This design was run with modified .lib files in place of the original ASAP7 PDK's. Gate delays, capacitances and power were changed (see the excerpt below), so these are not the results of the original ASAP7. The PDK's .lef, .gds and wire RC files are unchanged.

`config.mk`:
```
export PLATFORM = asap7
export DESIGN_NAME = prog_loader
export DESIGN_NICKNAME = d
export VERILOG_FILES = /design/src/rtl/prog_loader.sv
export SDC_FILE = /design/constraint.sdc
export NUM_CORES = 1
export LEC_CHECK = 0
export BC_NLDM_LIB_FILES = /design/modified/asap7sc7p5t_AO_RVT_FF_nldm_211120.lib /design/modified/asap7sc7p5t_INVBUF_RVT_FF_nldm_220122.lib /design/modified/asap7sc7p5t_OA_RVT_FF_nldm_211120.lib /design/modified/asap7sc7p5t_SIMPLE_RVT_FF_nldm_211120.lib /design/modified/asap7sc7p5t_SEQ_RVT_FF_nldm_220123.lib
export BUFFER_PORTS_ARGS = -buffer_cell BUFx2_ASAP7_75t_R
export CORE_ASPECT_RATIO = 1.1
export CORE_MARGIN = 3
export CORE_UTILIZATION = 55
export CORNER = BC
export CTS_CLUSTER_DIAMETER = 25
export DETAILED_ROUTE_END_ITERATION = 8
export PLACE_DENSITY = 0.85
export SKIP_LAST_GASP = 1
export SLEW_MARGIN = 30
export SYNTH_ARGS = -nofsm -noshare
export SYNTH_HDL_FRONTEND = slang
export SYNTH_SLANG_ARGS = --single-unit
```
`constraint.sdc`:
```
# times in ps, capacitances in fF
create_clock -name CLK -period 395 [get_ports CLK]
set_clock_uncertainty 5 [all_clocks]
set_input_delay 79 -clock CLK [delete_from_list [all_inputs] [get_ports CLK]]
set_output_delay 79 -clock CLK [all_outputs]
set_load 1 [all_outputs]
```
`src/rtl/prog_loader.sv`:
```
// prog_loader: UART program loader.
// Packs received bytes into WORD_BYTES-wide words and writes them to
// instruction memory from word address 0 upward. With USE_HEADER=1 a load is
// a framed transfer: a little-endian word count, the payload, and one XOR
// checksum byte. With USE_HEADER=0 the load is a raw stream ended by STOP.
// done/error are held until the next START or RST so the core top can decide
// whether to switch to EXEC.
module prog_loader #(
  parameter int ADDR_WIDTH = 17,
  parameter int WORD_BYTES = 4,
  parameter int BIG_ENDIAN = 0,
  parameter int USE_HEADER = 1
) (
  input  logic                    CLK,
  input  logic                    RST,
  input  logic                    START,
  input  logic                    STOP,
  input  logic [7:0]              rx_data,
  input  logic                    rx_valid,
  output logic [ADDR_WIDTH-1:0]   mem_addr,
  output logic [8*WORD_BYTES-1:0] mem_wdata,
  output logic                    mem_we,
  output logic                    busy,
  output logic                    done,
  output logic                    error,
  output logic [ADDR_WIDTH:0]     words_loaded
);

  localparam int W  = 8 * WORD_BYTES;
  localparam int NW = ADDR_WIDTH + 1;
  localparam int CW = $clog2(WORD_BYTES) + 1;

  localparam bit RAW = (USE_HEADER == 0);
  localparam bit BE  = (BIG_ENDIAN != 0);

  // Index of the byte that completes a word.
  localparam logic [CW-1:0] LAST = CW'(WORD_BYTES - 1);
  // Memory capacity in words; a raw stream may not complete a word at this index.
  localparam logic [NW-1:0] FULL = {1'b1, {ADDR_WIDTH{1'b0}}};
  // Largest header word count accepted (the whole memory).
  localparam logic [64:0] LIMIT = 65'(1) << ADDR_WIDTH;

  typedef enum logic [2:0] {
    S_IDLE,
    S_HEADER,
    S_DATA,
    S_CHECK,
    S_DONE,
    S_ERR
  } state_t;

  state_t state, state_d;

  // Byte-packing stage registers.
  logic [CW-1:0] byte_cnt_p0;
  logic [W-1:0]  word_p0;
  logic [7:0]    checksum_p0;
  logic [NW-1:0] n_words;

  // Combinational decode of the current byte.
  logic          last_byte;
  logic [CW-1:0] data_lane;
  logic [W-1:0]  packed_w;
  logic [W-1:0]  hdr_word;
  logic [63:0]   hdr_n;
  logic          hdr_too_big;
  logic          hdr_zero;
  logic          full_word;
  logic          flush;
  logic          wr_issue;
  logic [W-1:0]  wr_word;

  // Replace one byte lane of a word with a new byte.
  function automatic logic [W-1:0] put_lane(input logic [W-1:0] w,
                                            input logic [7:0]   b,
                                            input logic [CW-1:0] lane);
    logic [W-1:0] r;
    r = w;
    for (int i = 0; i < WORD_BYTES; i++) begin
      if (lane == CW'(i)) r[8*i +: 8] = b;
    end
    return r;
  endfunction

  // Zero-extend a header word so it can be compared against the capacity
  // regardless of how W relates to ADDR_WIDTH.
  function automatic logic [63:0] widen(input logic [W-1:0] w);
    return 64'(w);
  endfunction

  // Next-state and write-issue decode; every output has a default first.
  always_comb begin
    state_d     = state;
    wr_issue    = 1'b0;
    wr_word     = word_p0;
    full_word   = 1'b0;
    flush       = 1'b0;
    last_byte   = (byte_cnt_p0 == LAST);
    data_lane   = BE ? (LAST - byte_cnt_p0) : byte_cnt_p0;
    packed_w    = put_lane(word_p0, rx_data, data_lane);
    hdr_word    = put_lane(word_p0, rx_data, byte_cnt_p0);
    hdr_n       = widen(hdr_word);
    hdr_too_big = ({1'b0, hdr_n} > LIMIT);
    hdr_zero    = (hdr_n == 64'd0);

    if (START) begin
      state_d = RAW ? S_DATA : S_HEADER;
    end else begin
      case (state)
        S_HEADER: begin
          if (rx_valid && last_byte) begin
            if (hdr_too_big)   state_d = S_ERR;
            else if (hdr_zero) state_d = S_CHECK;
            else               state_d = S_DATA;
          end
        end
        S_DATA: begin
          full_word = rx_valid && last_byte;
          // A STOP in the same cycle as a byte applies after that byte is packed.
          flush     = RAW && STOP;
          if (full_word || (flush && (rx_valid || byte_cnt_p0 != '0))) begin
            if (RAW && words_loaded == FULL) begin
              state_d = S_ERR;
            end else begin
              wr_issue = 1'b1;
              wr_word  = rx_valid ? packed_w : word_p0;
              if (!RAW && full_word && (words_loaded + 1'b1 == n_words))
                state_d = S_CHECK;
              else if (flush)
                state_d = S_DONE;
            end
          end else if (flush) begin
            state_d = S_DONE;
          end
        end
        S_CHECK: begin
          if (rx_valid) state_d = (rx_data == checksum_p0) ? S_DONE : S_ERR;
        end
        default: state_d = state;
      endcase
    end
  end

  // State register.
  always_ff @(posedge CLK) begin
    if (RST) state <= S_IDLE;
    else     state <= state_d;
  end

  // ---- stage p0: byte packing, header capture, checksum ----
  // ---- stage p1: memory write port and word counter ----
  // Datapath: collect bytes, issue word writes, track count and checksum.
  always_ff @(posedge CLK) begin
    if (RST) begin
      byte_cnt_p0  <= '0;
      word_p0      <= '0;
      checksum_p0  <= '0;
      n_words      <= '0;
      words_loaded <= '0;
      mem_addr     <= '0;
      mem_wdata    <= '0;
      mem_we       <= 1'b0;
    end else if (START) begin
      byte_cnt_p0  <= '0;
      word_p0      <= '0;
      checksum_p0  <= '0;
      n_words      <= '0;
      words_loaded <= '0;
      mem_we       <= 1'b0;
    end else begin
      mem_we <= wr_issue;
      if (wr_issue) begin
        mem_addr     <= words_loaded[ADDR_WIDTH-1:0];
        mem_wdata    <= wr_word;
        words_loaded <= words_loaded + 1'b1;
      end
      case (state)
        S_HEADER: begin
          if (rx_valid) begin
            if (last_byte) begin
              byte_cnt_p0 <= '0;
              word_p0     <= '0;
              n_words     <= NW'(hdr_n);
            end else begin
              byte_cnt_p0 <= byte_cnt_p0 + 1'b1;
              word_p0     <= hdr_word;
            end
          end
        end
        S_DATA: begin
          if (rx_valid) checksum_p0 <= checksum_p0 ^ rx_data;
          // Clearing on every write keeps unfilled lanes of a flushed word zero.
          if (wr_issue || state_d != S_DATA) begin
            byte_cnt_p0 <= '0;
            word_p0     <= '0;
          end else if (rx_valid) begin
            byte_cnt_p0 <= byte_cnt_p0 + 1'b1;
            word_p0     <= packed_w;
          end
        end
        default: begin
        end
      endcase
    end
  end

  // Status flags decode directly from the state register.
  assign busy  = (state == S_HEADER) || (state == S_DATA) || (state == S_CHECK);
  assign done  = (state == S_DONE);
  assign error = (state == S_ERR);

endmodule

```
`asap7_excerpts/config.mk`:
```
# Some lines of asap7/config.mk
# A value set with ?= is a default, which the design's own settings replace.
export DONT_USE_CELLS          = *x1p*_ASAP7* *xp*_ASAP7*
export DONT_USE_CELLS          += SDF* ICG*
export PLACE_DENSITY ?= 0.60
export MIN_ROUTING_LAYER       ?= M2
export MIN_CLK_ROUTING_LAYER   ?= M4
export MAX_ROUTING_LAYER       ?= M7
```
`asap7_excerpts/tech.lef`:
```
# Some lines of asap7/lef/asap7_tech_1x_201209.lef
LAYER M2
  TYPE ROUTING ;
  DIRECTION HORIZONTAL ;
  WIDTH 0.018 ;
  PITCH 0.045 0.036 ;
END M2
LAYER M3
  TYPE ROUTING ;
  DIRECTION VERTICAL ;
  PITCH 0.036 ;
  WIDTH 0.018 ;
END M3
LAYER M4
  TYPE ROUTING ;
  DIRECTION HORIZONTAL ;
  PITCH 0.048 ;
  WIDTH 0.024 ;
END M4
LAYER M5
  TYPE ROUTING ;
  DIRECTION VERTICAL ;
  PITCH 0.048 ;
  WIDTH 0.024 ;
END M5
LAYER M6
  TYPE ROUTING ;
  DIRECTION HORIZONTAL ;
  PITCH 0.064 ;
  WIDTH 0.032 ;
END M6
LAYER M7
  TYPE ROUTING ;
  DIRECTION VERTICAL ;
  PITCH 0.064 ;
  WIDTH 0.032 ;
  TYPE ROUTING ;
  DIRECTION VERTICAL ;
END M7
# Some lines of asap7/lef/asap7sc7p5t_28_R_1x_220121a.lef
SITE asap7sc7p5t
  CLASS CORE ;
  SIZE 0.054 BY 0.270 ;
END asap7sc7p5t
```
`asap7_excerpts/setRC.tcl`:
```
# Some lines of asap7/setRC.tcl
# kohm/um and fF/um, for estimates until the routed wires are extracted.
set_layer_rc -layer M2 -resistance 4.62311E-02 -capacitance 1.84542E-01
set_layer_rc -layer M3 -resistance 3.63251E-02 -capacitance 1.53955E-01
set_layer_rc -layer M4 -resistance 2.03083E-02 -capacitance 1.89434E-01
set_layer_rc -layer M5 -resistance 1.93005E-02 -capacitance 1.71593E-01
set_layer_rc -layer M6 -resistance 1.18619E-02 -capacitance 1.76146E-01
set_layer_rc -layer M7 -resistance 1.25311E-02 -capacitance 1.47030E-01
set_wire_rc -signal -resistance 3.23151E-02 -capacitance 1.73323E-01
set_wire_rc -clock -resistance 5.13971E-02 -capacitance 1.44549E-01
```
`asap7_excerpts/modified/cells.lib`:
```
/* modified .lib: these are not the original PDK's values */
/* Excerpt of the modified library that the flow read. It holds, for a selection of cell families,
   the type with the most instances after synthesis of run 1. Some cells of the worst setup path
   after layout of run 1 are included. Some of that path's arcs have their delay table, with only
   the index points near the path's slews and loads. Where several tables fit an arc's edges, the
   slowest sets its delay; tables that set no delay on this path are left out. The other tables are
   samples, cut to their first index points. Units and nominal conditions, the same in each file,
   are given once. Other cells, attributes and tables are omitted. */
/* /design/modified/asap7sc7p5t_AO_RVT_FF_nldm_211120.lib (modified) */
library (asap7sc7p5t_AO_RVT_FF_nldm_211120) {
  delay_model : table_lookup;
  capacitive_load_unit (1,ff);
  leakage_power_unit : "1pW";
  time_unit : "1ps";
  voltage_unit : "1V";
  nom_voltage : 0.77;
  lu_table_template (delay_template_7x7_x1) {
    variable_1 : input_net_transition;
    variable_2 : total_output_net_capacitance;
  }
  cell (AO21x1_ASAP7_75t_R) {
    area : 0.08748;
    leakage_power () {
      value : 54.13;
    }
    pin (Y) {
      direction : output;
      function : "(A1 * A2) + (B)";
      timing () {
        related_pin : "A1";
        timing_sense : positive_unate;
        timing_type : combinational;
        cell_rise (delay_template_7x7_x1) {
          index_1 ("5, 10");
          index_2 ("0.72, 1.44, 2.88");
          values ( \
            "7.3833, 8.74536, 11.185", \
            "7.90902, 9.2733, 11.7097" \
          );
        }
      }
    }
    pin (A1) {
      direction : input;
      capacitance : 0.78741;
    }
    pin (A2) {
      direction : input;
      capacitance : 0.8054;
    }
    pin (B) {
      direction : input;
      capacitance : 0.805768;
    }
  }
}
/* /design/modified/asap7sc7p5t_INVBUF_RVT_FF_nldm_220122.lib (modified) */
library (asap7sc7p5t_INVBUF_RVT_FF_nldm_211120) {
  lu_table_template (delay_template_7x7_x1) {
    variable_1 : input_net_transition;
    variable_2 : total_output_net_capacitance;
  }
  cell (BUFx2_ASAP7_75t_R) {
    area : 0.0729;
    leakage_power () {
      value : 38.2706;
    }
    pin (Y) {
      direction : output;
      function : "A";
      timing () {
        related_pin : "A";
        timing_sense : positive_unate;
        timing_type : combinational;
        cell_rise (delay_template_7x7_x1) {
          index_1 ("5, 10, 20");
          index_2 ("1.44, 2.88");
          values ( \
            "13.0897, 15.4487", \
            "14.6625, 17.0155", \
            "17.4499, 19.7882" \
          );
        }
      }
    }
    pin (A) {
      direction : input;
      capacitance : 0.779007;
    }
  }
  cell (INVx1_ASAP7_75t_R) {
    area : 0.04374;
    leakage_power () {
      value : 19.5697;
    }
    pin (Y) {
      direction : output;
      function : "!A";
      timing () {
        related_pin : "A";
        timing_sense : negative_unate;
        timing_type : combinational;
        cell_rise (delay_template_7x7_x1) {
          index_1 ("5, 10");
          index_2 ("0.72, 1.44");
          values ( \
            "3.60364, 4.97388", \
            "4.62915, 6.14069" \
          );
        }
      }
    }
    pin (A) {
      direction : input;
      capacitance : 0.711065;
    }
  }
}
/* /design/modified/asap7sc7p5t_OA_RVT_FF_nldm_211120.lib (modified) */
library (asap7sc7p5t_OA_RVT_FF_nldm_211120) {
  lu_table_template (delay_template_7x7_x1) {
    variable_1 : input_net_transition;
    variable_2 : total_output_net_capacitance;
  }
  power_lut_template (power_template_7x7_x1) {
    variable_1 : input_transition_time;
    variable_2 : total_output_net_capacitance;
  }
  cell (OA211x2_ASAP7_75t_R) {
    area : 0.11664;
    leakage_power () {
      value : 46.1454;
    }
    pin (Y) {
      direction : output;
      function : "(A1 * B * C) + (A2 * B * C)";
      internal_power () {
        related_pin : "C";
        when : "(!A1 * A2 * B)";
        rise_power (power_template_7x7_x1) {
          index_1 ("5, 10");
          index_2 ("1.44, 2.88, 5.76");
          values ( \
            "0.154797, 0.158844, 0.165073", \
            "0.153362, 0.157272, 0.163554" \
          );
        }
      }
    }
    pin (A1) {
      direction : input;
      capacitance : 0.671046;
    }
    pin (A2) {
      direction : input;
      capacitance : 0.70732;
    }
    pin (B) {
      direction : input;
      capacitance : 0.541901;
    }
    pin (C) {
      direction : input;
      capacitance : 0.554604;
    }
  }
  cell (OA31x2_ASAP7_75t_R) {
    area : 0.2187;
    pin (Y) {
      direction : output;
      function : "(A1 * B1) + (A2 * B1) + (A3 * B1)";
      timing () {
        related_pin : "A3";
        timing_sense : positive_unate;
        timing_type : combinational;
        cell_fall (delay_template_7x7_x1) {
          index_1 ("5, 10, 20");
          index_2 ("1.44, 2.88, 5.76");
          values ( \
            "10.9464, 12.6151, 15.3727", \
            "11.7724, 13.4381, 16.2023", \
            "13.584, 15.2432, 17.9869" \
          );
        }
      }
    }
    pin (A1) {
      direction : input;
      capacitance : 1.21131;
    }
    pin (A2) {
      direction : input;
      capacitance : 1.21665;
    }
    pin (A3) {
      direction : input;
      capacitance : 1.43678;
    }
    pin (B1) {
      direction : input;
      capacitance : 0.689643;
    }
  }
}
/* /design/modified/asap7sc7p5t_SIMPLE_RVT_FF_nldm_211120.lib (modified) */
library (asap7sc7p5t_SIMPLE_RVT_FF_nldm_250407) {
  lu_table_template (delay_template_7x7) {
    variable_1 : input_net_transition;
    variable_2 : total_output_net_capacitance;
  }
  power_lut_template (power_template_7x7) {
    variable_1 : input_transition_time;
    variable_2 : total_output_net_capacitance;
  }
  cell (AND3x1_ASAP7_75t_R) {
    area : 0.08748;
    cell_leakage_power : 35.4653;
    leakage_power () {
      value : 35.4653;
    }
    pin (Y) {
      direction : output;
      function : "(A * B * C)";
    }
    pin (A) {
      direction : input;
      capacitance : 0.699055;
    }
    pin (B) {
      direction : input;
      capacitance : 0.655318;
    }
    pin (C) {
      direction : input;
      capacitance : 0.690596;
    }
  }
  cell (AND3x2_ASAP7_75t_R) {
    area : 0.10206;
    pin (Y) {
      direction : output;
      function : "(A * B * C)";
      timing () {
        related_pin : "C";
        timing_sense : positive_unate;
        timing_type : combinational;
        cell_fall (delay_template_7x7) {
          index_1 ("5, 10");
          index_2 ("11.52, 23.04");
          values ( \
            "14.4827, 22.0287", \
            "15.4543, 23.0026" \
          );
        }
      }
    }
    pin (A) {
      direction : input;
      capacitance : 0.699915;
    }
    pin (B) {
      direction : input;
      capacitance : 0.655198;
    }
    pin (C) {
      direction : input;
      capacitance : 0.690704;
    }
  }
  cell (NAND2x1_ASAP7_75t_R) {
    area : 0.08748;
    cell_leakage_power : 48.195;
    leakage_power () {
      value : 48.195;
    }
    pin (Y) {
      direction : output;
      function : "(!A) + (!B)";
      timing () {
        related_pin : "A";
        timing_sense : negative_unate;
        timing_type : combinational;
        cell_rise (delay_template_7x7) {
          index_1 ("5, 10");
          index_2 ("0.72, 1.44, 2.88");
          values ( \
            "5.19581, 6.53732, 9.14503", \
            "6.29397, 7.64349, 10.269" \
          );
        }
      }
      internal_power () {
        related_pin : "B";
        rise_power (power_template_7x7) {
          index_1 ("5, 10");
          index_2 ("0.72, 1.44, 2.88");
          values ( \
            "0.183884, 0.201045, 0.216747", \
            "0.167713, 0.182602, 0.19992" \
          );
        }
      }
    }
    pin (A) {
      direction : input;
      capacitance : 1.30557;
    }
    pin (B) {
      direction : input;
      capacitance : 1.30747;
    }
  }
  cell (NOR2x1_ASAP7_75t_R) {
    area : 0.08748;
    cell_leakage_power : 29.8174;
    leakage_power () {
      value : 29.8174;
    }
    pin (Y) {
      direction : output;
      function : "(!A * !B)";
      timing () {
        related_pin : "A";
        timing_sense : negative_unate;
        timing_type : combinational;
        cell_rise (delay_template_7x7) {
          index_1 ("5, 10, 20");
          index_2 ("0.72, 1.44, 2.88");
          values ( \
            "5.07968, 6.49394, 9.26006", \
            "5.9921, 7.4515, 10.2315", \
            "7.16759, 8.9076, 11.9966" \
          );
        }
      }
    }
    pin (A) {
      direction : input;
      capacitance : 1.02407;
    }
    pin (B) {
      direction : input;
      capacitance : 1.03794;
    }
  }
  cell (OR3x1_ASAP7_75t_R) {
    area : 0.08748;
    cell_leakage_power : 49.5086;
    leakage_power () {
      value : 49.5086;
    }
    pin (Y) {
      direction : output;
      function : "(A) + (B) + (C)";
    }
    pin (A) {
      direction : input;
      capacitance : 0.934784;
    }
    pin (B) {
      direction : input;
      capacitance : 0.876857;
    }
    pin (C) {
      direction : input;
      capacitance : 0.924163;
    }
  }
  cell (OR4x2_ASAP7_75t_R) {
    area : 0.11664;
    pin (Y) {
      direction : output;
      function : "(A) + (B) + (C) + (D)";
      timing () {
        related_pin : "D";
        timing_sense : positive_unate;
        timing_type : combinational;
        cell_fall (delay_template_7x7) {
          index_1 ("40, 80");
          index_2 ("11.52, 23.04");
          values ( \
            "50.9609, 65.0539", \
            "55.0181, 69.2694" \
          );
        }
      }
    }
    pin (A) {
      direction : input;
      capacitance : 0.939443;
    }
    pin (B) {
      direction : input;
      capacitance : 0.877977;
    }
    pin (C) {
      direction : input;
      capacitance : 0.874707;
    }
    pin (D) {
      direction : input;
      capacitance : 0.900492;
    }
  }
  cell (XNOR2x1_ASAP7_75t_R) {
    area : 0.17496;
    pin (Y) {
      direction : output;
      function : "(A * B) + (!A * !B)";
      timing () {
        related_pin : "A";
        timing_sense : positive_unate;
        timing_type : combinational;
        when : "B";
        cell_fall (delay_template_7x7) {
          index_1 ("10, 20");
          index_2 ("0.72, 1.44");
          values ( \
            "10.9854, 12.1715", \
            "12.905, 14.151" \
          );
        }
      }
    }
    pin (A) {
      direction : input;
      capacitance : 2.30327;
    }
    pin (B) {
      direction : input;
      capacitance : 2.32796;
    }
  }
  cell (XNOR2x2_ASAP7_75t_R) {
    area : 0.16038;
    cell_leakage_power : 92.619;
    leakage_power () {
      value : 92.619;
    }
    pin (Y) {
      direction : output;
      function : "(A * B) + (!A * !B)";
    }
    pin (A) {
      direction : input;
      capacitance : 1.48267;
    }
    pin (B) {
      direction : input;
      capacitance : 1.38965;
    }
  }
}
/* /design/modified/asap7sc7p5t_SEQ_RVT_FF_nldm_220123.lib (modified) */
library (asap7sc7p5t_SEQ_RVT_FF_nldm_220123) {
  lu_table_template (delay_template_7x7) {
    variable_1 : input_net_transition;
    variable_2 : total_output_net_capacitance;
  }
  power_lut_template (passive_power_template_7x1) {
    variable_1 : input_transition_time;
  }
  cell (DFFHQNx1_ASAP7_75t_R) {
    area : 0.2916;
    leakage_power () {
      value : 126.586;
    }
    pin (QN) {
      direction : output;
      function : "IQN";
      timing () {
        related_pin : "CLK";
        timing_sense : non_unate;
        timing_type : rising_edge;
        cell_fall (delay_template_7x7) {
          index_1 ("10, 20");
          index_2 ("5.76, 11.52");
          values ( \
            "52.9931, 68.0512", \
            "55.7601, 70.8492" \
          );
        }
      }
    }
    pin (CLK) {
      direction : input;
      capacitance : 0.730814;
      internal_power () {
        when : "(!D * !QN)";
        fall_power (passive_power_template_7x1) {
          index_1 ("5, 10");
          values ( \
            "0.773734, 0.767489" \
          );
        }
      }
    }
    pin (D) {
      direction : input;
      capacitance : 0.86989;
    }
    ff (IQN,IQNN) {
      clocked_on : "CLK";
      next_state : "!D";
    }
  }
}
```
The following results are with the modified .lib, not the original.
### Word level (Yosys, flattened, before mapping)

Index checks and enable logic that the tools add are counted.
Widths: inputs -> output; s select.

| word-level totals | value |
|---|---|
| word-level logic and storage cells | 69 |
| output and inout port bits | 71 |
| register bits after elaboration | 132 |
| input bits | 13 |

| operators by class | value |
|---|---|
| reductions and logical operators | 14 |
| $add $sub $neg | 2 |
| bitwise logic cells | 2 |
| equal/unequal tests | 13 |
| order comparisons | 1 |
| muxes and demuxes | 28 |

Operators by type and width:

| cell | number |
|---|---|
| $mux 32 | 6 |
| $pmux 32 s2 | 1 |
| $gt 32x18->1 const B | 1 |
| $logic_not 32->1 | 1 |
| $mux 8 | 4 |
| $mux 3 | 10 |
| $add 18x1->18 const B | 1 |
| $eq 18x18->1 | 1 |
| $eq 3x2->1 const B | 4 |
| $pmux 3 s3 | 1 |
| $eq 8x8->1 | 1 |
| $xor 8x8->8 | 1 |
| $eq 3x1->1 const B | 2 |
| $eq 3x3->1 const B | 2 |
| $pmux 3 s2 | 1 |
| $reduce_and 2->1 | 3 |
| $reduce_and 3->1 | 2 |
| $mux 1 | 5 |
| $add 3x1->3 const B | 1 |
| $logic_not 3->1 | 1 |
| $logic_or 1x1->1 | 3 |
| $ne 3x2->1 const B | 1 |
| $ne 3x3->1 const B | 1 |
| $logic_and 1x1->1 | 2 |
| other kinds (4) | 4 |

### Depth between registers and ports, before layout

Gate-level depths: netlist of run 1.

| logic depth | value |
|---|---|
| depth in word-level cells | 12 |
| depth in mapped cells | 14 |
| depth with buffers taken out | 10 |

### Worst setup path after synthesis of run 1

OpenSTA, ideal clock, no wires.

| path | value |
|---|---|
| kind | flip-flop to flip-flop |
| start | register words_loaded[6] |
| end | register word_p0[10] |
| slack | 86.2 ps |
| cell stages (with the launch flop) | 14 |
| period minus slack after synthesis | 308.8 ps |
| arrival | 288.5 ps |
| setup time | 15.3 ps |
| cells stage by stage | DFFHQNx1 OR4x2 OR3x1 BUFx6f OR2x2 OA211x2 OAI22x1 OA31x2 AND4x2 AND3x2 BUFx12f BUFx12f AO221x1 OA211x2 |

| between the ends | value |
|---|---|
| cells in the longest elaborated chain, start to end | 11 |

Ends and longest elaborated chain:

| item | RTL line | RTL |
|---|---|---|
| start, declared | 26 | `output logic [ADDR_WIDTH:0] words_loaded` |
| start signal, assigned | 175 | `words_loaded <= words_loaded + 1'b1;` |
| $add 18x1->18 | 127 | `if (!RAW && full_word && (words_loaded + 1'b1 == n_words))` |
| $eq 18x18->1 | 127 |  |
| $logic_and 1x1->1 | 127 |  |
| $mux 3 | 127 |  |
| $mux 3 | 121 | `if (full_word \|\| (flush && (rx_valid \|\| byte_cnt_p0 != '0))) begin` |
| $pmux 3 s3 | 109 | `case (state)` |
| $mux 3 | 106 | `if (START) begin` |
| $ne 3x2->1 | 193 | `if (wr_issue \|\| state_d != S_DATA) begin` |
| $logic_or 1x1->1 | 193 |  |
| $mux 32 | 193 |  |
| $pmux 32 s2 | 177 | `case (state)` |
| end signal, assigned | 186 | `word_p0 <= hdr_word;` |
| end signal, assigned | 198 | `word_p0 <= packed_w;` |
| end, declared | 56 | `logic [W-1:0] word_p0;` |

Every way passes these cells.
A chain may end at the register's enable or synchronous reset.

### Worst setup path in the final report of run 1

| path | value |
|---|---|
| start | register words_loaded[3] |
| end | register word_p0[30] |

Same word-level chain as after synthesis.

### The excerpt's cells in the synthesized netlist of run 1

Instances and area:

| cell type | number | area of all instances (µm²) |
|---|---|---|
| DFFHQNx1 | 132 | 38.491 |
| INVx1 | 123 | 5.380 |
| OA211x2 | 104 | 12.131 |
| NAND2x1 | 68 | 5.949 |
| BUFx2 | 67 | 4.884 |
| AO21x1 | 61 | 5.336 |
| AND3x1 | 42 | 3.674 |
| NOR2x1 | 40 | 3.499 |
| OR3x1 | 27 | 2.362 |
| XNOR2x2 | 15 | 2.406 |
| OA31x2 | 2 | 0.437 |
| OR4x2 | 2 | 0.233 |
| XNOR2x1 | 1 | 0.175 |
| AND3x2 | 1 | 0.102 |
| other types (27) | 184 | 22.686 |
| total | 869 | 107.746 |

### Cell delays on the worst setup path of the routed design of run 1

Loads are pin plus wire capacitance. Wire resistance can move a delay away from a plain table lookup.

| start of the path | value |
|---|---|
| kind | flip-flop to flip-flop |
| launch clock arrival | 71.0 ps |

Arc by arc:

| cell type | timing arc | edges | wire delay to the input (ps) | input slew (ps) | output load (fF) | cell delay (ps) | output arrival (ps) |
|---|---|---|---|---|---|---|---|
| DFFHQNx1 | CLK -> QN | rise -> fall | 0.0 | 12.6 | 6.88 | 56.1 | 127.1 |
| OR4x2 | D -> Y | fall -> fall | 0.9 | 46.4 | 17.87 | 56.2 | 184.3 |
| OR3x1 | A -> Y | fall -> fall | 6.1 | 58.8 | 11.22 | 53.4 | 243.7 |
| OR2x6 | B -> Y | fall -> fall | 1.8 | 60.7 | 8.13 | 30.3 | 275.8 |
| XNOR2x1 | A -> Y | fall -> fall | 0.9 | 13.9 | 0.94 | 12.1 | 288.8 |
| OR5x1 | E -> Y | fall -> fall | 0.1 | 7.3 | 2.05 | 35.2 | 324.1 |
| OA31x2 | A3 -> Y | fall -> fall | 0.4 | 18.1 | 2.85 | 14.6 | 339.0 |
| AND4x2 | C -> Y | fall -> fall | 0.5 | 9.2 | 3.87 | 9.8 | 349.3 |
| AND3x2 | C -> Y | fall -> fall | 0.5 | 8.2 | 18.81 | 14.7 | 364.5 |
| OR3x2 | C -> Y | fall -> fall | 1.1 | 32.2 | 6.38 | 35.0 | 400.7 |
| AND3x1 | C -> Y | fall -> fall | 1.2 | 23.9 | 0.95 | 9.7 | 411.5 |

| at the end point | value |
|---|---|
| arrival | 411.6 ps |
| required time | 455.7 ps |
| slack | 44.1 ps |

The following results are with the modified .lib, not the original.
==> load_flow_metrics.sql, run 1 <==
INSERT INTO impl_metrics (metric_group, metric, value, unit) VALUES
('cts', 'root_buffer', 'BUFx4', ''),
('synth', 'syn-cell-area', '108', 'sq um'),
('grt', 'groute.usage.overall', '0.0687', ''),
('layout', 'insertedDiodeCount', '0', ''),
('critical_path', 'critPathLaunchType', 'flip-flop', ''),
('critical_path', 'worst_path_dominant_cell_family', 'simple AND/OR/NAND/NOR gates', ''),
('critical_path', 'reg2reg_from', 'words_loaded[3]', ''),
('hold_path', 'hold_end', 'state[0]', ''),
('grt', 'largest_net_degree_at_the_start_of_global_routing', '50', ''),
('detailed_routing', 'initial_drc_count', '264', ''),
('run', 'drv_cap', '0', ''),
('cts', 'clock_latency', '72', 'ps'),
('timing', 'final.setup.worst_slack', '44.1', 'ps'),
('critical_path', 'worstPathCellList', 'OR4x2, OR3x1, OR2x6, XNOR2x1, OR5x1, OA31x2, AND4x2, AND3x2, OR3x2, AND3x1', ''),
('detailed_routing', 'drc_errors', '0', ''),
('place', 'placement.cell_area', '112', 'sq um'),
('synth', 'synthDominantAreaCellType', 'DFFHQNx1', ''),
('outcome', 'result_of_the_run', 'completed', ''),
('layout', 'post_route_cells_drive_above_1_share', '0.336', ''),
('hold_path', 'hold_path.startpoint', 'RST', ''),
('power_and_ir_drop', 'leakagePower', '49.3', 'nW'),
('power_and_ir_drop', 'seq_power_share', '0.437', ''),
('place', 'post-place-ws', '48.5', 'ps'),
('layout', 'layout.cells.most_common_list', '132 x DFFHQNx1, 129 x INVx1, 104 x OA211x2, 82 x BUFx2, 68 x NAND2x1', ''),
('floorplanning', 'starting_density_of_the_core', '0.567', ''),
('synth', 'synth.ff_latch_count', '132', ''),
('floorplanning', 'rows', '53', ''),
('synth', 'netlist_instances', '869', ''),
('timing', 'timing.final.crit_period', '351', 'ps'),
('critical_path', 'timing.critical_path.fanout_max', '19', ''),
('cts', 'cts_post_setup_buffers_inserted', '0', ''),
('power_and_ir_drop', 'switching_share', '0.251', ''),
('cts', 'clkSinkCount', '132', ''),
('grt', 'gr-usage-m4', '0.0278', ''),
('cts', 'path_clk_slew', '13', 'ps'),
('grt', 'globalRoutem3Util', '0.142', ''),
('grt', 'gr-max-usage-layer', 'M2', ''),
('power_and_ir_drop', 'comb_power_share', '0.060', ''),
('place', 'place.gp.congestion', '0.575', ''),
('timing', 'hold_viol_final', '0', ''),
('floorplanning', 'dieHeight', '20.7', 'um'),
('critical_path', 'worst_setup_path_end_kind', 'flip-flop', ''),
('layout', 'final_common_cell', 'DFFHQNx1', ''),
('critical_path', 'critical-path-slowest-cell', 'OR4x2', ''),
('floorplanning', 'core_area', '190', 'sq um'),
('timing', 'timing_worst_slew_pin_value', '179', 'ps'),
('cts', 'htree_num_levels', '4', ''),
('power_and_ir_drop', 'p_int', '0.932', 'mW'),
('timing', 'slew_headroom', '0.440', ''),
('floorplanning', 'io_pins', '84', ''),
('timing', 'final.setup.tns', '0', 'ps'),
('detailed_routing', 'antenna_left', '0', ''),
('synth', 'yosys_warnings', '1', ''),
('hold_path', 'hold-path-cell-count', '2', ''),
('critical_path', 'worst-endpoint-arrival', '412', 'ps'),
('grt', 'grt_first_pass_wirelength', '3.63', 'mm'),
('detailed_routing', 'vias_after_detailed_routing', '7893', ''),
('critical_path', 'critical_path.max_stage_delay', '56', 'ps'),
('place', 'dp.final_hpwl', '1.66', 'mm'),
('synth', 'ys_dominant_reg_cell', 'DFFHQNx1', ''),
('critical_path', 'worst-endpoint-required', '456', 'ps'),
('layout', 'area.growth.synth_to_final', '8.61', '%'),
('power_and_ir_drop', 'net-switching-power', '0.312', 'mW'),
('cts', 'cts_hold_repair.buffers', '0', ''),
('synth', 'area_share_of_the_largest_cell_type_after_synthesis', '0.357', ''),
('layout', 'finish.net_count', '924', ''),
('layout', 'fillers', '974', ''),
('place', 'portBuffers', '82', ''),
('power_and_ir_drop', 'worst_ir_drop_vdd', '0.00520', 'V'),
('synth', 'biggest_area_contributors_in_the_synthesized_netlist', 'DFFHQNx1 36%, OA211x2 11%, NAND2x1 5.5%', ''),
('timing', 'achievable-frequency', '2850', 'MHz');
-- state kept, by name, indices dropped and copies added, names as in the netlist --
register,flops
word_p0,32
byte_cnt_p0,3
words_loaded,18
n_words,18
mem_wdata,32
mem_addr,17
mem_we,1
checksum_p0,8
state,3
-- how the worst max path moves through the flow --
stage,start,endpoint,cells after the start
floorplan,words_loaded[6],word_p0[10],13
global placement,words_loaded[3],word_p0[29],10
detailed placement,words_loaded[3],word_p0[30],10
CTS,words_loaded[3],word_p0[25],10
global route,words_loaded[3],word_p0[25],10
finish,words_loaded[3],word_p0[30],10
-- per-layer routing --
layer	routed length [um]	part of all wire
M2	836	0.36
M7	0	0
M6	0	0
M4	257	0.11
M5	63	0.027
M3	1160	0.50
-- stage by stage --
stage,hold WS (ps),instances,power (mW)
2_1_floorplan,29.0,869,0.629
3_3_place_gp,30.1,998,0.636
3_5_place_dp,29.8,998,0.636
4_1_cts,9.60,1029,1.25
5_1_grt,8.27,1029,1.27
6_report,10.8,1029,1.24
-- final cells by class --
cell class / instances / area [sq um] / area share
multi-input combinational: 540 / 57.8 / 0.494
clock buffer: 23 / 4.39 / 0.0375
inverter: 123 / 5.38 / 0.0460
clock inverter: 8 / 0.423 / 0.00361
sequential: 132 / 38.5 / 0.329
timing repair buffer: 97 / 7.41 / 0.0633
tap: 106 / 3.09 / 0.0264
-- synth_stat cells, types with 3 or more instances --
cell	number
DFFHQNx1	132
INVx1	123
OA211x2	104
NAND2x1	68
BUFx2	67
AO21x1	61
AND3x1	42
NOR2x1	40
OR3x1	27
AOI21x1	21
OA21x2	21
AO221x1	20
AND4x1	19
XNOR2x2	15
XOR2x2	15
AND2x2	13
OAI21x1	12
OR5x1	12
OR2x2	8
AND5x1	7
NOR3x1	7
OR4x1	6
BUFx4f	3
-- power groups by stage --
stage	clock [mW]	sequential [mW]	combinational [mW]
floorplan	0	0.561	0.0685
global placement	0	0.562	0.0739
detailed placement	0	0.562	0.0744
CTS	0.628	0.544	0.0745
global route	0.646	0.544	0.0778
finish	0.625	0.544	0.0752
-- kinds of logic (layout without fill, tap and decap cells) --
family	after synthesis	after routing	synth area share
simple gates	257	257	0.225
compound gates	252	252	0.265
flops	132	132	0.357
buf+inv	197	251	0.106
xor+xnor	31	31	0.0463
No activity file was read; power rests on OpenSTA's default activity.
==> run 2: changes to the inputs <==
--- a/config.mk
+++ b/config.mk
@@ -9,11 +9,11 @@
 export BUFFER_PORTS_ARGS = -buffer_cell BUFx2_ASAP7_75t_R
 export CORE_ASPECT_RATIO = 1.1
 export CORE_MARGIN = 3
-export CORE_UTILIZATION = 55
+export CORE_UTILIZATION = 54
 export CORNER = BC
 export CTS_CLUSTER_DIAMETER = 25
 export DETAILED_ROUTE_END_ITERATION = 8
-export PLACE_DENSITY = 0.85
+export PLACE_DENSITY = 0.86
 export SKIP_LAST_GASP = 1
 export SLEW_MARGIN = 30
 export SYNTH_ARGS = -nofsm -noshare
==> constraint.sdc (replaced) <==
# times in ps, capacitances in fF
create_clock -name CLK -period 320 [get_ports CLK]
set_clock_uncertainty 5 [all_clocks]
set_input_delay 64 -clock CLK [delete_from_list [all_inputs] [get_ports CLK]]
set_output_delay 64 -clock CLK [all_outputs]
set_load 1 [all_outputs]
The following results are with the modified .lib, not the original.
==> run 2 against run 1 <==
Net effect:
- largest power group unchanged
- via count up 1.8%
- total power up 32%
- global-route usage about the same
- non-clock buffer count up 24
- final cell count up 2.3%
- critical path depth unchanged
==> load_flow_metrics.sql, run 2 (synthesis gave the netlist of run 1 again) <==
INSERT INTO impl_metrics (metric_group, metric, value, unit) VALUES
('cts', 'max-clock-path-buffers', '2', ''),
('grt', 'globalRoutem3Util', '0.145', ''),
('layout', 'fillers', '958', ''),
('grt', 'm2_usage_in_global_routing', '0.146', ''),
('cts', 'clkSinkCount', '132', ''),
('floorplanning', 'core_area', '192', 'sq um'),
('critical_path', 'reg2reg_setup_slack', '11', 'ps'),
('grt', 'grt_overflow_total', '0', ''),
('place', 'dp.final_hpwl', '1.72', 'mm'),
('critical_path', 'worst_setup_path_end_kind', 'flip-flop', ''),
('power_and_ir_drop', 'p_int', '1.24', 'mW'),
('timing', 'slew_headroom', '0.456', ''),
('detailed_routing', 'routed_wire_length_per_instance', '2.24', 'um'),
('power_and_ir_drop', 'clock_power_share', '0.533', ''),
('critical_path', 'reg2reg_depth', '10', ''),
('detailed_routing', 'avgViaCountPerCell', '7.63', ''),
('cts', 'clock_latency', '73', 'ps'),
('detailed_routing', 'wl_m4', '279', 'um'),
('grt', 'grt_first_pass_wirelength', '3.71', 'mm'),
('timing', 'timing.final.crit_period', '309', 'ps'),
('outcome', 'result_of_the_run', 'completed', ''),
('floorplanning', 'starting_density_of_the_core', '0.562', ''),
('floorplanning', 'die_area', '405', 'sq um'),
('timing', 'final_min_period_over_clock_period', '0.966', ''),
('power_and_ir_drop', 'leakagePower', '51.3', 'nW'),
('hold_path', 'hold_path.startpoint', 'RST', ''),
('place', 'place.gp.congestion', '0.577', ''),
('detailed_routing', 'vias_after_detailed_routing', '8032', ''),
('run', 'drv_cap', '0', ''),
('cts', 'root_buffer', 'BUFx4', ''),
('layout', 'reg.largest.list', 'mem_wdata (32), word_p0 (32)', ''),
('critical_path', 'critical_path_class', 'flip-flop to flip-flop', ''),
('layout', 'layout.cells.most_common_list', '132 x DFFHQNx1, 126 x INVx1, 104 x OA211x2, 83 x BUFx2, 68 x NAND2x1', ''),
('detailed_routing', 'm3_wirelength', '1.19', 'mm'),
('power_and_ir_drop', 'switching_share', '0.247', ''),
('floorplanning', 'rows', '53', ''),
('power_and_ir_drop', 'power.density_cell_area', '13600', 'nW/um^2'),
('timing', 'achievable-frequency', '3230', 'MHz'),
('critical_path', 'critPathLaunchType', 'flip-flop', ''),
('floorplanning', 'io_pins', '84', ''),
('power_and_ir_drop', 'comb_power_share', '0.059', ''),
('grt', 'largest_net_degree_at_the_start_of_global_routing', '52', ''),
('timing', 'timing_worst_slew_pin_value', '174', 'ps'),
('cts', 'postCtsResizedCells', '0', ''),
('hold_path', 'hold-path-cell-count', '3', ''),
('timing', 'hold_viol_final', '0', ''),
('grt', 'gr-usage-m4', '0.0259', ''),
('critical_path', 'timing.critical_path.fanout_max', '19', ''),
('timing', 'final.setup.worst_slack', '10.7', 'ps'),
('detailed_routing', 'dr.pass1.iters', '4', ''),
('detailed_routing', 'drc_errors', '0', ''),
('layout', 'multi_input_combinational_cell_area', '57.8', 'sq um'),
('critical_path', 'critical_path.reg2reg.endpoint', 'word_p0[25]', ''),
('power_and_ir_drop', 'worst_ir_drop_vdd', '0.00514', 'V'),
('detailed_routing', 'detail_route.wirelength.m2', '825', 'um'),
('critical_path', 'reg2reg_from', 'words_loaded[7]', ''),
('hold_path', 'hold_path_class', 'primary input to flip-flop', ''),
('power_and_ir_drop', 'net-switching-power', '0.406', 'mW'),
('hold_path', 'hold_end', 'state[0]', ''),
('timing', 'holdWs', '6.84', 'ps'),
('layout', 'post_route_cells_drive_above_1_share', '0.356', ''),
('cts', 'path_clk_slew', '14', 'ps'),
('detailed_routing', 'drt-total-wl', '2.36', 'mm'),
('layout', 'area.growth.synth_to_final', '11.7', '%'),
('layout', 'insertedDiodeCount', '0', ''),
('critical_path', 'worst-endpoint-arrival', '370', 'ps'),
('detailed_routing', 'antenna_left', '0', ''),
('grt', 'via_count_of_the_first_global_routing_pass', '7361', ''),
('power_and_ir_drop', 'seq_power_share', '0.408', ''),
('floorplanning', 'dieHeight', '20.8', 'um'),
('timing', 'rsz0062_at_grt', 'false', ''),
('timing', 'setup_viol_count_final', '0', ''),
('grt', 'groute.usage.overall', '0.0691', ''),
('cts', 'htree_num_levels', '4', ''),
('cts', 'cts_post_setup_buffers_inserted', '0', ''),
('timing', 'final.setup.tns', '0', 'ps'),
('grt', 'gr-max-usage-layer', 'M2', ''),
('place', 'post-place-ws', '17.9', 'ps'),
('cts', 'tritoncts.num_buffers', '17', ''),
('floorplanning', 'die_width', '19.5', 'um'),
('timing', 'maxSlewViolCount', '0', ''),
('cts', 'cts_tree', 'built', ''),
('layout', 'regArea', '38.5', 'sq um'),
('detailed_routing', 'initial_drc_count', '240', ''),
('layout', 'finish.net_count', '948', ''),
('place', 'portBuffers', '82', ''),
('critical_path', 'worst-endpoint-required', '381', 'ps'),
('layout', 'final_common_cell', 'DFFHQNx1', '');
==> run 2: critical path, stage by stage, from the launching register on <==
cell      delay [ps]
DFFHQNx1          42
OR4x2             43
OR3x1             42
OR2x6             28
XNOR2x1           12
OR5x1             35
OA31x2            15
AND4x2            10
AND3x2            15
OR3x2             36
AND3x1            10
==> run 2: per-layer routing <==
metal / vias up / part of all wire
M5: 0 / 0.027
M3: 530 / 0.50
M2: 4279 / 0.35
M7: - / 0
M1: 3155 / -
M6: 0 / 0
M4: 68 / 0.12
==> run 2: timing repair <==
item | in CTS | in global routing
hold endpoints to repair | 2 | 0
endpoints found under the setup margin | 0 | 0
hold buffers | 1 | 0
==> run 2: power groups by stage <==
stage / sequential [mW] / clock, mW / combinational [mW]
after detailed placement: 0.693 / 0 / 0.0950
after global routing: 0.671 / 0.899 / 0.100
after CTS: 0.671 / 0.879 / 0.0957
after global placement: 0.693 / 0 / 0.0943
after floorplan: 0.692 / 0 / 0.0846
final: 0.671 / 0.875 / 0.0966
==> run 2: final cells by class <==
class,instances,share of cell area
clock buffer,23,0.0418
clock inverter,8,0.00642
inverter,123,0.0447
multi-input combinational,540,0.480
sequential,132,0.320
tap,106,0.0257
timing repair buffer,121,0.0813
==> run 2: worst max-delay path by stage <==
stage | end | cells after the start | startpoint
2_1_floorplan | word_p0[10] | 13 | words_loaded[6]
3_3_place_gp | word_p0[29] | 10 | words_loaded[7]
3_5_place_dp | word_p0[28] | 10 | words_loaded[7]
4_1_cts | word_p0[25] | 10 | words_loaded[7]
5_1_grt | word_p0[25] | 10 | words_loaded[7]
6_report | word_p0[25] | 10 | words_loaded[7]
==> run 2: per-stage QoR <==
step / total power, mW / utilization / cells / area (sq um)
floorplan: 0.777 / - / 869 / 108
global placement: 0.787 / 0.598 / 1021 / 115
detailed placement: 0.788 / 0.598 / 1021 / 115
CTS: 1.65 / 0.628 / 1053 / 120
global route: 1.67 / 0.628 / 1053 / 120
finish: 1.64 / 0.628 / 1053 / 120
==> run 3: changes to the inputs <==
--- a/config.mk
+++ b/config.mk
@@ -11,6 +11,7 @@
 export CORE_MARGIN = 3
 export CORE_UTILIZATION = 54
 export CORNER = BC
+export CTS_BUF_LIST = BUFx16f_ASAP7_75t_R
 export CTS_CLUSTER_DIAMETER = 25
 export DETAILED_ROUTE_END_ITERATION = 8
 export PLACE_DENSITY = 0.86
The following results are with the modified .lib, not the original.
==> run 3 against run 2 <==
Net effect:
- first-iteration DRC count shrank 8.3%
- total power up 12%
- largest cell class unchanged
- critical endpoint is now word_p0[30]
- final cell count barely moved
- critical path depth stayed put
- wire length rose by 1.1%
==> load_flow_metrics.sql, run 3 (synthesis gave the netlist of run 1 again) <==
INSERT INTO impl_metrics (metric_group, metric, value, unit) VALUES
('detailed_routing', 'drt-total-wl', '2.38', 'mm'),
('timing', 'holdWs', '15.1', 'ps'),
('critical_path', 'critPathLaunchType', 'flip-flop', ''),
('detailed_routing', 'dr.pass1.iters', '4', ''),
('floorplanning', 'io_pins', '84', ''),
('timing', 'setup_viol_count_final', '0', ''),
('floorplanning', 'die_width', '19.5', 'um'),
('critical_path', 'timing.critical_path.fanout_max', '19', ''),
('critical_path', 'worst-endpoint-arrival', '352', 'ps'),
('power_and_ir_drop', 'power.density_cell_area', '15200', 'nW/um^2'),
('timing', 'achievable-frequency', '3240', 'MHz'),
('layout', 'design_area', '122', 'sq um'),
('cts', 'max-clock-path-buffers', '2', ''),
('timing', 'timing.final.crit_period', '309', 'ps'),
('cts', 'clock_latency', '57', 'ps'),
('critical_path', 'worst-endpoint-required', '363', 'ps'),
('critical_path', 'reg2reg_setup_slack', '11', 'ps'),
('power_and_ir_drop', 'finalPower', '1.85', 'mW'),
('place', 'placement.cell_area', '115', 'sq um'),
('cts', 'path_clk_slew', '11', 'ps'),
('detailed_routing', 'vias_after_detailed_routing', '8038', ''),
('power_and_ir_drop', 'worst_ir_drop_vdd', '0.00613', 'V'),
('layout', 'reg.largest.list', 'mem_wdata (32), word_p0 (32)', ''),
('layout', 'finish.net_count', '947', ''),
('floorplanning', 'core_area', '192', 'sq um'),
('timing', 'rsz0062_at_grt', 'false', ''),
('layout', 'multi_input_combinational_cell_area', '57.8', 'sq um'),
('detailed_routing', 'antenna_left', '0', ''),
('place', 'portBuffers', '82', ''),
('layout', 'regArea', '38.5', 'sq um'),
('layout', 'postLayoutCoreUtil', '0.636', ''),
('timing', 'slew_headroom', '0.438', ''),
('cts', 'htree_num_levels', '4', ''),
('detailed_routing', 'avgViaCountPerCell', '7.64', ''),
('layout', 'final_common_cell', 'DFFHQNx1', ''),
('detailed_routing', 'initial_drc_count', '220', ''),
('timing', 'final.setup.worst_slack', '10.9', 'ps'),
('cts', 'postCtsResizedCells', '0', ''),
('power_and_ir_drop', 'leakagePower', '52.1', 'nW'),
('outcome', 'result_of_the_run', 'completed', ''),
('layout', 'layout.cells.most_common_list', '132 x DFFHQNx1, 126 x INVx1, 104 x OA211x2, 82 x BUFx2, 68 x NAND2x1', ''),
('grt', 'groute.usage.overall', '0.0701', ''),
('cts', 'clkSinkCount', '132', ''),
('layout', 'insertedDiodeCount', '0', ''),
('run', 'drv_cap', '0', ''),
('cts', 'cts_tree', 'built', ''),
('timing', 'final_min_period_over_clock_period', '0.966', ''),
('layout', 'finish.cell_count_without_fillers', '1052', ''),
('detailed_routing', 'routed_wire_length_per_instance', '2.27', 'um'),
('critical_path', 'worst_setup_path_end_kind', 'flip-flop', ''),
('grt', 'grt_first_pass_wirelength', '3.76', 'mm'),
('grt', 'via_count_of_the_first_global_routing_pass', '7430', ''),
('floorplanning', 'die_area', '405', 'sq um'),
('place', 'post-place-ws', '17.9', 'ps'),
('cts', 'cts_hold_repair.buffers', '0', ''),
('layout', 'area.growth.synth_to_final', '13.1', '%'),
('grt', 'grt_overflow_total', '0', ''),
('hold_path', 'hold_path_class', 'primary input to flip-flop', ''),
('place', 'dp.cells', '1021', ''),
('detailed_routing', 'drc_errors', '0', ''),
('floorplanning', 'dieHeight', '20.8', 'um'),
('cts', 'tritoncts.num_buffers', '17', ''),
('critical_path', 'critical_path_class', 'flip-flop to flip-flop', ''),
('floorplanning', 'starting_density_of_the_core', '0.562', ''),
('floorplanning', 'rows', '53', ''),
('layout', 'fillers', '945', ''),
('cts', 'root_buffer', 'BUFx16f', ''),
('timing', 'final.setup.tns', '0', 'ps'),
('cts', 'cts_post_setup_buffers_inserted', '0', ''),
('timing', 'timing_worst_slew_pin_value', '180', 'ps'),
('grt', 'largest_net_degree_at_the_start_of_global_routing', '52', ''),
('timing', 'maxSlewViolCount', '0', ''),
('place', 'dp.final_hpwl', '1.72', 'mm'),
('place', 'place.gp.congestion', '0.577', ''),
('layout', 'post_route_cells_drive_above_1_share', '0.355', ''),
('timing', 'hold_viol_final', '0', '');
[run 3: changes by cell type in the layout (fill, tap and decap cells not counted)]
cell	delta
BUFx10	-16
BUFx16f	+20
BUFx2	-1
BUFx24	-3
BUFx4	-1
BUFx4f	-3
INVx2	+3
[run 3: metal layers]
layer,routed length (um),global-route usage
M7,0,0
M6,0,0
M5,62,0.0164
M4,295,0.0268
M3,1200,0.145
M2,827,0.150
[run 3: cell type report]
| class | instances | share of cell area |
|---|---|---|
| inverter | 123 | 0.0441 |
| multi-input combinational | 540 | 0.475 |
| sequential | 132 | 0.316 |
| timing repair buffer | 120 | 0.0797 |
| clock inverter | 11 | 0.00778 |
| tap | 106 | 0.0254 |
| clock buffer | 20 | 0.0526 |
[run 3: critical path, stage by stage (launching register included)]
cell and delay [ps]:
DFFHQNx1 40, OR4x2 42, OR3x1 42, OR2x6 29
XNOR2x1 12, OR5x1 35, OA31x2 15, AND4x2 10
AND3x2 15, OR3x2 36, AND3x1 10
[run 3: power breakdown]
group          switching, mW  internal, mW
sequential           0.00686         0.667
clock                  0.390         0.688
combinational         0.0601        0.0362
total                  0.457          1.39
[run 3: final timing paths]
check                                     start           to  cells past startpoint
worst max-delay path            words_loaded[5]  word_p0[30]                     10
worst max register to register  words_loaded[5]  word_p0[30]                     10
worst min-delay path                        RST     state[0]                      2
worst min register to register      word_p0[31]  word_p0[31]                      2
